File: config.mk
export PLATFORM = ihp-sg13g2
export DESIGN_NAME = interrupt_controller_flat
export DESIGN_NICKNAME = d
export VERILOG_FILES = /design/src/rtl/intc_pkg.sv /design/src/rtl/intc_if.sv /design/src/rtl/intc_prio_enc.sv /design/src/rtl/interrupt_controller.sv /design/src/flat_wrapper.sv
export SDC_FILE = /design/constraint.sdc
export NUM_CORES = 1
export LEC_CHECK = 0
export BUFFER_PORTS_ARGS = -buffer_cell sg13g2_buf_2
export CAP_MARGIN = 5
export CORE_UTILIZATION = 51
export CTS_CLUSTER_DIAMETER = 80
export DETAILED_ROUTE_END_ITERATION = 10
export HOLD_SLACK_MARGIN = 0.02
export PLACE_DENSITY = 0.88
export SLEW_MARGIN = 20
export SYNTH_ARGS = -nofsm -noshare
export SYNTH_HDL_FRONTEND = slang
export SYNTH_SLANG_ARGS = --single-unit
File: constraint.sdc
create_clock -name clock -period 1.1 [get_ports clock]
set_input_delay 0.11 -clock clock [delete_from_list [all_inputs] [get_ports clock]]
set_output_delay 0.11 -clock clock [all_outputs]
set_load 0.05 [all_outputs]
File: src/rtl/intc_pkg.sv
// Shared constants for the 8051 interrupt controller:
// source indices, vector addresses, IE layout and FSM encoding.
package intc_pkg;

  localparam int SRC_INT0 = 0;
  localparam int SRC_T0   = 1;
  localparam int SRC_INT1 = 2;
  localparam int SRC_T1   = 3;
  localparam int SRC_SER  = 4;

  localparam logic [7:0] VEC_INT0 = 8'h03;
  localparam logic [7:0] VEC_T0   = 8'h0B;
  localparam logic [7:0] VEC_INT1 = 8'h13;
  localparam logic [7:0] VEC_T1   = 8'h1B;
  localparam logic [7:0] VEC_SER  = 8'h23;

  localparam int IE_EA = 7;

  typedef enum logic {
    IDLE = 1'b0,
    REQ  = 1'b1
  } intc_state_e;

  function automatic logic [7:0] vec_addr(
    input logic [2:0] idx,
    input int         stride,
    input int         offset
  );
    return 8'(offset + stride * int'(idx));
  endfunction

endpackage

File: src/rtl/intc_if.sv
// Request/acknowledge bundle between the interrupt
// controller and the control unit.
interface intc_if;
  logic       irq_req;
  logic [7:0] irq_vector;
  logic       irq_ack;
  logic       reti;

  modport master (
    output irq_req,
    output irq_vector,
    input  irq_ack,
    input  reti
  );

  modport slave (
    input  irq_req,
    input  irq_vector,
    output irq_ack,
    output reti
  );
endinterface

File: src/rtl/intc_prio_enc.sv
// Two-level priority encoder: high level beats low,
// lowest index wins within a level.
module intc_prio_enc #(
  parameter int NSRC = 5
) (
  input  logic [NSRC-1:0] elig,
  input  logic [NSRC-1:0] ip,
  output logic            any,
  output logic [2:0]      idx,
  output logic            level
);

  logic [NSRC-1:0] hi;
  logic [NSRC-1:0] lo;

  always_comb begin
    hi    = elig & ip;
    lo    = elig & ~ip;
    any   = |elig;
    level = |hi;
    idx   = '0;
    // Scan downward so the lowest set index is the last write.
    for (int i = NSRC - 1; i >= 0; i--) begin
      if (level ? hi[i] : lo[i]) idx = 3'(i);
    end
  end

endmodule

File: src/rtl/interrupt_controller.sv
// Five-source, two-level 8051 interrupt controller:
// edge capture, IE/IP registers, in-service tracking, req/ack FSM.
module interrupt_controller
  import intc_pkg::*;
#(
  parameter int NSRC       = 5,
  parameter int VEC_STRIDE = 8,
  parameter int VEC_OFFSET = 3
) (
  input  logic            clock,
  input  logic            reset,
  input  logic [NSRC-1:0] irq_in,
  input  logic            ie_wr,
  input  logic [7:0]      ie_din,
  input  logic            ip_wr,
  input  logic [NSRC-1:0] ip_din,
  intc_if.master          cu,
  output logic [7:0]      ie_q,
  output logic [NSRC-1:0] ip_q,
  output logic [NSRC-1:0] pend_q
);

  localparam logic [7:0] IE_MASK =
    8'(128 + (1 << NSRC) - 1);

  intc_state_e     state_q, state_d;
  logic [NSRC-1:0] prev_q;
  logic [NSRC-1:0] pend_d;
  logic [7:0]      ie_d;
  logic [NSRC-1:0] ip_d;
  logic            inserv_lo_q, inserv_lo_d;
  logic            inserv_hi_q, inserv_hi_d;
  logic [2:0]      win_idx_q, win_idx_d;
  logic            win_lvl_q, win_lvl_d;
  logic            irq_req_q, irq_req_d;
  logic [7:0]      irq_vector_q, irq_vector_d;

  logic            ea;
  logic [NSRC-1:0] evt;
  logic [NSRC-1:0] lvl_mask;
  logic [NSRC-1:0] elig;
  logic [NSRC-1:0] clr;
  logic            set_lo;
  logic            set_hi;
  logic            enc_any;
  logic [2:0]      enc_idx;
  logic            enc_lvl;

  assign ea       = ie_q[IE_EA];
  assign evt      = irq_in & ~prev_q;
  assign lvl_mask = inserv_hi_q ? '0 :
                    inserv_lo_q ? ip_q : '1;
  assign elig     = pend_q & ie_q[NSRC-1:0]
                  & {NSRC{ea}} & lvl_mask;

  intc_prio_enc #(
    .NSRC (NSRC)
  ) u_enc (
    .elig  (elig),
    .ip    (ip_q),
    .any   (enc_any),
    .idx   (enc_idx),
    .level (enc_lvl)
  );

  always_comb begin
    state_d      = state_q;
    win_idx_d    = win_idx_q;
    win_lvl_d    = win_lvl_q;
    irq_req_d    = irq_req_q;
    irq_vector_d = irq_vector_q;
    clr          = '0;
    set_lo       = 1'b0;
    set_hi       = 1'b0;

    unique case (state_q)
      IDLE: begin
        if (enc_any) begin
          state_d      = REQ;
          win_idx_d    = enc_idx;
          win_lvl_d    = enc_lvl;
          irq_req_d    = 1'b1;
          irq_vector_d = vec_addr(enc_idx, VEC_STRIDE,
                                  VEC_OFFSET);
        end
      end
      REQ: begin
        if (cu.irq_ack) begin
          state_d   = IDLE;
          irq_req_d = 1'b0;
          clr       = {{(NSRC-1){1'b0}}, 1'b1} << win_idx_q;
          set_hi    = win_lvl_q;
          set_lo    = ~win_lvl_q;
        end else if (!ea || !ie_q[win_idx_q]) begin
          state_d   = IDLE;
          irq_req_d = 1'b0;
        end
      end
      default: state_d = IDLE;
    endcase

    // A fresh edge beats the acknowledge clear.
    pend_d = (pend_q & ~clr) | evt;

    inserv_lo_d = inserv_lo_q;
    inserv_hi_d = inserv_hi_q;
    if (cu.reti) begin
      if (inserv_hi_q) inserv_hi_d = 1'b0;
      else             inserv_lo_d = 1'b0;
    end
    if (set_hi) inserv_hi_d = 1'b1;
    if (set_lo) inserv_lo_d = 1'b1;

    ie_d = ie_wr ? (ie_din & IE_MASK) : ie_q;
    ip_d = ip_wr ? ip_din : ip_q;
  end

  always_ff @(posedge clock or posedge reset) begin
    if (reset) begin
      state_q      <= IDLE;
      prev_q       <= '0;
      pend_q       <= '0;
      ie_q         <= '0;
      ip_q         <= '0;
      inserv_lo_q  <= 1'b0;
      inserv_hi_q  <= 1'b0;
      win_idx_q    <= '0;
      win_lvl_q    <= 1'b0;
      irq_req_q    <= 1'b0;
      irq_vector_q <= '0;
    end else begin
      state_q      <= state_d;
      prev_q       <= irq_in;
      pend_q       <= pend_d;
      ie_q         <= ie_d;
      ip_q         <= ip_d;
      inserv_lo_q  <= inserv_lo_d;
      inserv_hi_q  <= inserv_hi_d;
      win_idx_q    <= win_idx_d;
      win_lvl_q    <= win_lvl_d;
      irq_req_q    <= irq_req_d;
      irq_vector_q <= irq_vector_d;
    end
  end

  assign cu.irq_req    = irq_req_q;
  assign cu.irq_vector = irq_vector_q;

endmodule

File: src/flat_wrapper.sv
// flat-port wrapper written by rule: the top's interface ports become plain ports
module interrupt_controller_flat import intc_pkg::*;
#(
  parameter int NSRC       = 5,
  parameter int VEC_STRIDE = 8,
  parameter int VEC_OFFSET = 3
)
  (clock, reset, irq_in, ie_wr, ie_din, ip_wr, ip_din, ie_q, ip_q, pend_q, cu_irq_req, cu_irq_vector, cu_irq_ack, cu_reti);
  intc_if cu_i ();
  input  logic clock;
  input  logic reset;
  input  logic [NSRC-1:0] irq_in;
  input  logic ie_wr;
  input  logic [7:0] ie_din;
  input  logic ip_wr;
  input  logic [NSRC-1:0] ip_din;
  output logic [7:0] ie_q;
  output logic [NSRC-1:0] ip_q;
  output logic [NSRC-1:0] pend_q;
  output wire logic [$bits(cu_i.irq_req)-1:0] cu_irq_req;
  output wire logic [$bits(cu_i.irq_vector)-1:0] cu_irq_vector;
  input wire logic [$bits(cu_i.irq_ack)-1:0] cu_irq_ack;
  input wire logic [$bits(cu_i.reti)-1:0] cu_reti;
  assign cu_irq_req = cu_i.irq_req;
  assign cu_irq_vector = cu_i.irq_vector;
  assign cu_i.irq_ack = cu_irq_ack;
  assign cu_i.reti = cu_reti;
  interrupt_controller #(.NSRC(NSRC), .VEC_STRIDE(VEC_STRIDE), .VEC_OFFSET(VEC_OFFSET)) u_core (.clock(clock), .reset(reset), .irq_in(irq_in), .ie_wr(ie_wr), .ie_din(ie_din), .ip_wr(ip_wr), .ip_din(ip_din), .cu(cu_i), .ie_q(ie_q), .ip_q(ip_q), .pend_q(pend_q));
endmodule
# Word-level counts from Yosys, hierarchy flattened
# Cells that the tools add are included.
totals:
  reg_bits: 37
  inputBits: 24
  output_inout_bits: 27
  word_cells: 73
classes:
  addsub: 1
  order_cmp: 1
  n_eq_ne: 3
  n_shift: 1
  mux: 33
  n_bitwise: 13
  n_reduce_logical: 10
op_table:
  columns: ["cell", "count"]
  rows:
  - ["$and 5x5->5", 7]
  - ["$mux 1", 21]
  - ["$mux 5", 4]
  - ["$mux 3", 5]
  - ["$not 5->5", 3]
  - ["$reduce_or 5->1", 2]
  - ["$add 2x6->7 const A", 1]
  - ["$reduce_and 2->1", 3]
  - ["$or 5x5->5", 1]
  - ["$shl 1x3->5 const A", 1]
  - ["$lt 3x4->1 const B", 1]
  - ["$pmux 1 s2", 2]
  - ["$reduce_bool 2->1", 2]
  - ["$bmux 1 s3", 1]
  - ["$ne 3x3->1 const B", 1]
  - ["$logic_not 1->1", 2]
  - ["$ne 2x1->1 const B", 1]
  - ["$ne 2x2->1 const B", 1]
  - ["$not 1->1", 2]
  - ["$logic_or 1x1->1", 1]

# Logic depth before layout (Yosys ltp)
logic_depth:
  depth_word: 12
  mapped_depth: 6

# Modules after synthesis
# From an unflattened synthesis, not the netlist that was laid out.
hier_totals:
  cells_unflattened: 143
  hier_area_um2: 2545.5
modules_own_cells:
  columns: ["module", "n_inst", "cells_each", "area_each_um2"]
  rows:
  - ["interrupt_controller", 1, 121, 2342.4]
  - ["intc_prio_enc", 1, 22, 203.1]

# Least setup slack after synthesis
# Ideal clock, no wire load.
synth_timing:
  kind: "register to register"
  from: "reg u_core.ie_q[1]"
  to: "reg u_core.win_idx_q[2]"
  arrival_time_ns: 1.071
  required_time_ns: 0.973
  setup_slack_ns: -0.098
  stages_incl_launch_ff: 7
  n_path_buf: 0
  period_less_slack_ns: 1.198
  path_cell_list: "dfrbpq_1 nand3_1 a21oi_2 or3_1 a21oi_1 or4_1 o21ai_1"
synth_via:
  elab_chain_cells: 11
  elab_cells_between_ends: 18
synth_rtl:
  columns: ["element", "line", "rtl"]
  rows:
  - ["start, declared", "interrupt_controller.sv:18", "output logic [7:0] ie_q,"]
  - ["start signal, assigned", "interrupt_controller.sv:135", "ie_q <= ie_d;"]
  - ["$and 5x5->5 (*)", "interrupt_controller.sv:53", "assign elig = pend_q & ie_q[NSRC-1:0]"]
  - ["$and 5x5->5 (*) (2 in a row)", "interrupt_controller.sv:54", "& {NSRC{ea}} & lvl_mask;"]
  - ["$and 5x5->5", "intc_prio_enc.sv:17", "hi = elig & ip;"]
  - ["$reduce_or 5->1", "intc_prio_enc.sv:20", "level = |hi;"]
  - ["$mux 1", "intc_prio_enc.sv:24", "if (level ? hi[i] : lo[i]) idx = 3'(i);"]
  - ["$mux 3 (5 in a row)", "intc_prio_enc.sv:24", null]
  - ["end signal, assigned", "interrupt_controller.sv:139", "win_idx_q <= win_idx_d;"]
  - ["end, declared", "interrupt_controller.sv:33", "logic [2:0] win_idx_q, win_idx_d;"]
# Mark *: on every way between the ends. The rest lies on a longest branch, timed or not.
# A chain may end at the register's enable or synchronous reset.

# Worst setup path in the final report
layout_timing:
  from: "reg u_core.inserv_hi_q"
  to: "reg u_core.win_idx_q[1]"
layout_via:
  elab_chain_cells: 9
  elab_cells_between_ends: 15
layout_rtl:
  columns: ["element", "line", "rtl"]
  rows:
  - ["start, declared", "interrupt_controller.sv:32", "logic inserv_hi_q, inserv_hi_d;"]
  - ["start signal, assigned", "interrupt_controller.sv:138", "inserv_hi_q <= inserv_hi_d;"]
  - ["$mux 5 (*)", "interrupt_controller.sv:51", "assign lvl_mask = inserv_hi_q ? '0 :"]
  - ["$and 5x5->5 (*)", "interrupt_controller.sv:54", null]
  - ["$and 5x5->5", "intc_prio_enc.sv:17", null]
  - ["$reduce_or 5->1", "intc_prio_enc.sv:20", null]
  - ["$mux 1", "intc_prio_enc.sv:24", null]
  - ["$mux 3 (4 in a row)", "intc_prio_enc.sv:24", null]
# Marks and branches as above.

==> reports/metrics.cfg <==
[run_status]
status = finished, final reports clean

[power]
irDropWorstVdd_uv = 6515
p_leak_nw = 110.9
power.density_nw_per_um2 = 1000

[detailed_routing]
final_antenna_net_count = 0
wl_per_cell_um = 24.81
remaining_drc_errors = 0
dr_total_vias = 1318
via_per_inst = 5.832
first_pass_iters = 4
drt_iter0_drc = 138
wl_mm = 5.607

[sta]
hold_viol = 0
timing.fmax_mhz = 932.0
worst_pin_slew_ps = 201.6
maxSlewViolCount = 0
rsz0062_at_grt = yes
period_share_pct = 97.54
relSlewSlack_pct = 91.96
timing.hold.ws_ps = 57.35
fanout_violations = 0
clock_skew_ps = 5.810
period_needed_ps = 1073
setup_violations = 0

[flow_run]
maxCapViolations = 0

[yosys]
syn-instance-count = 142
synth_xor_area_share_pct = 0
ys.warnings.count = 1
synth_comb_area_leader = simple AND/OR/NAND/NOR gates
yosysSeqAreaShare_pct = 56.49
synth_cell_types = 26
synth_compound_area_share_pct = 12.06
synth.cell_area_um2 = 2602
yosys.area_share.simple_pct = 17.78
muxShareOfSynthArea_pct = 9.136
synth-seq-cells = 30
synth.avg_cell_area_um2 = 18.32

[worst_setup_path]
crit_path_start_kind = register
path_class = register to register
endpoint_kind = register
required_ps = 1180
cp_max_fo = 6
critPathArrivalTime_ps = 1150

[clock_network]
h-tree-depth = 3
cts_root_buf = buf_4
clkTransAtPathRegs_ps = 40
cts_made_buffers = 9
clock_latency_ps = 220
cts_sinks = 30
cts_max_path_buffers = 2
tritoncts = built

[global_routing]
grt_overflow = 0
grt_pass1_wl_mm = 8.827
grt_max_degree = 9
first_global_vias = 1334
antenna_found_initial = 0
grt_use_total_pct = 7.335

[placement]
place_inst = 193
dp_hpwl_mm = 4.172
place.gp.congestion = 0.5291
place_area_um2 = 3110
port_buffers = 43

[final_layout]
nets = 247
n_antenna_cell = 0
final_cells = 226
drive_gt1_share_pct = 34.96
synthToLayoutAreaGrowth_pct = 33.82
postLayoutCellArea_um2 = 3482

[floorplanning]
initial_core_util_pct = 53.83
die_area_um2 = 11330
rows = 18
core_area_um2 = 4834
die_x_um = 106.4
die_y_um = 106.4
io_pins = 51
n_tap_cell = 0

[min_path]
worstHoldPathType = primary input to register

critical path, stage by stage, from the launching register on:
cell and delay (ps):
dfrbpq_2 190, nand2b_2 160, buf_1 120, a21oi_1 70, nand2_1 80, a21oi_2 140, nand4_1 120, o21ai_1 60
cell usage after synthesis:
cell type	count	area, µm²
buf_1	7	50.80
mux2_2	1	19.96
nand4_1	2	21.77
a22oi_1	6	65.09
and2_1	8	72.58
a21oi_2	2	29.03
nor4_1	1	10.89
tielo	1	7.258
nand2b_1	4	36.29
o21ai_1	12	108.9
nand3b_1	2	25.40
nor2b_1	3	27.22
nand2b_2	1	14.52
a21oi_1	5	45.36
a21o_1	4	50.80
nor2_1	3	21.77
nand3_1	10	90.72
or2_1	3	27.22
mux2_1	12	217.7
nand2_1	10	72.58
or4_1	1	14.52
and4_1	1	14.52
or3_1	1	12.70
inv_1	11	59.88
dfrbpq_1	30	1470
a221oi_1	1	14.52
through the flow:
step / utilization [%] / setup WS [ps] / total power, mW / TNS, ps
after floorplan: - / 11.18 / 2.507 / 0
after CTS: 70.01 / 1.152 / 3.423 / 0
after global placement: 64.34 / 79.15 / 2.761 / 0
final: 72.03 / 27.03 / 3.483 / 0
after global routing: 72.03 / -67.22 / 3.656 / -284.7
after detailed placement: 64.34 / 21.29 / 2.801 / 0
area by class of cell:
type,instances,area [µm²]
Fill cell,216,1352
Inverter,11,59.88
Tie cell,5,36.29
Timing Repair Buffer,73,689.5
Clock inverter,2,10.89
Multi-Input combinational cell,93,1034
Clock buffer,12,152.4
Sequential cell,30,1499
worst paths after layout:
path                                     from                   to  slack, ps  depth (start not counted)
setup / recovery           u_core.inserv_hi_q  u_core.win_idx_q[1]         30                          7
hold / removal                        cu_reti   u_core.inserv_hi_q         60                          2
setup reg to reg           u_core.inserv_hi_q  u_core.win_idx_q[1]         30                          7
hold reg to reg              u_core.prev_q[1]     u_core.pend_q[1]        260                          1
max in group asynchronous               reset     u_core.pend_q[2]        570                          3
min in group asynchronous               reset     u_core.prev_q[1]        260                          2
flip-flops by register name, indices dropped and copies added, names as in the netlist, 3 cells and up:
register	cells
u_core.ie_q	6
u_core.ip_q	5
u_core.pend_q	5
u_core.prev_q	5
u_core.win_idx_q	3
layer usage:
metal	wire (µm)	track usage [%]	up-vias	part of all wire [%]
Metal1	-	-	675	-
Metal2	2935	19.71	590	52
Metal3	2375	10.74	53	42
Metal4	296	0	0	5.3
Metal5	0	0	-	0
placed cells by master, fill, tap and decap left out:
master / synthesis / routed
tielo: 1 / 5
nor2_1: 3 / 2
inv_1: 11 / 13
or4_1: 1 / 1
nor2b_1: 3 / 3
o21ai_1: 12 / 12
dfrbpq_2: 0 / 16
a21oi_2: 2 / 3
nand2b_2: 1 / 1
mux2_2: 1 / 1
buf_4: 0 / 9
nand3_1: 10 / 10
buf_8: 0 / 2
mux2_1: 12 / 12
dlygate4sd3_1: 0 / 5
a22oi_1: 6 / 6
nor4_2: 0 / 1
a221oi_1: 1 / 1
nand2_1: 10 / 10
buf_2: 0 / 45
nor2_2: 0 / 1
or2_1: 3 / 3
or3_1: 1 / 1
and4_1: 1 / 1
nand3b_1: 2 / 2
buf_1: 7 / 24
nand4_1: 2 / 2
a21oi_1: 5 / 4
and2_1: 8 / 8
nand2b_1: 4 / 4
dfrbpq_1: 30 / 14
a21o_1: 4 / 4
power breakdown:
part / internal [mW] / switching, mW
registers: 1.74 / 0.135
logic: 0.404 / 0.610
clock network: 0.334 / 0.259
logic make-up (layout without fill, tap and decap cells):
kind of cell / count (synthesis) / after routing
compound gates: 30 / 30
buf+inv: 18 / 98
flops: 30 / 30
mux: 13 / 13
other cells: 1 / 5
simple gates: 50 / 50
repair_timing:
action,4_1_cts,5_1_grt
endpoints found under the hold margin,5,0
hold buffers,5,0
gates resized for setup,0,6
setup endpoints to repair,1,7
setup buffers,4,10
pin swaps,1,11
No activity file was read; power rests on OpenSTA's default activity.
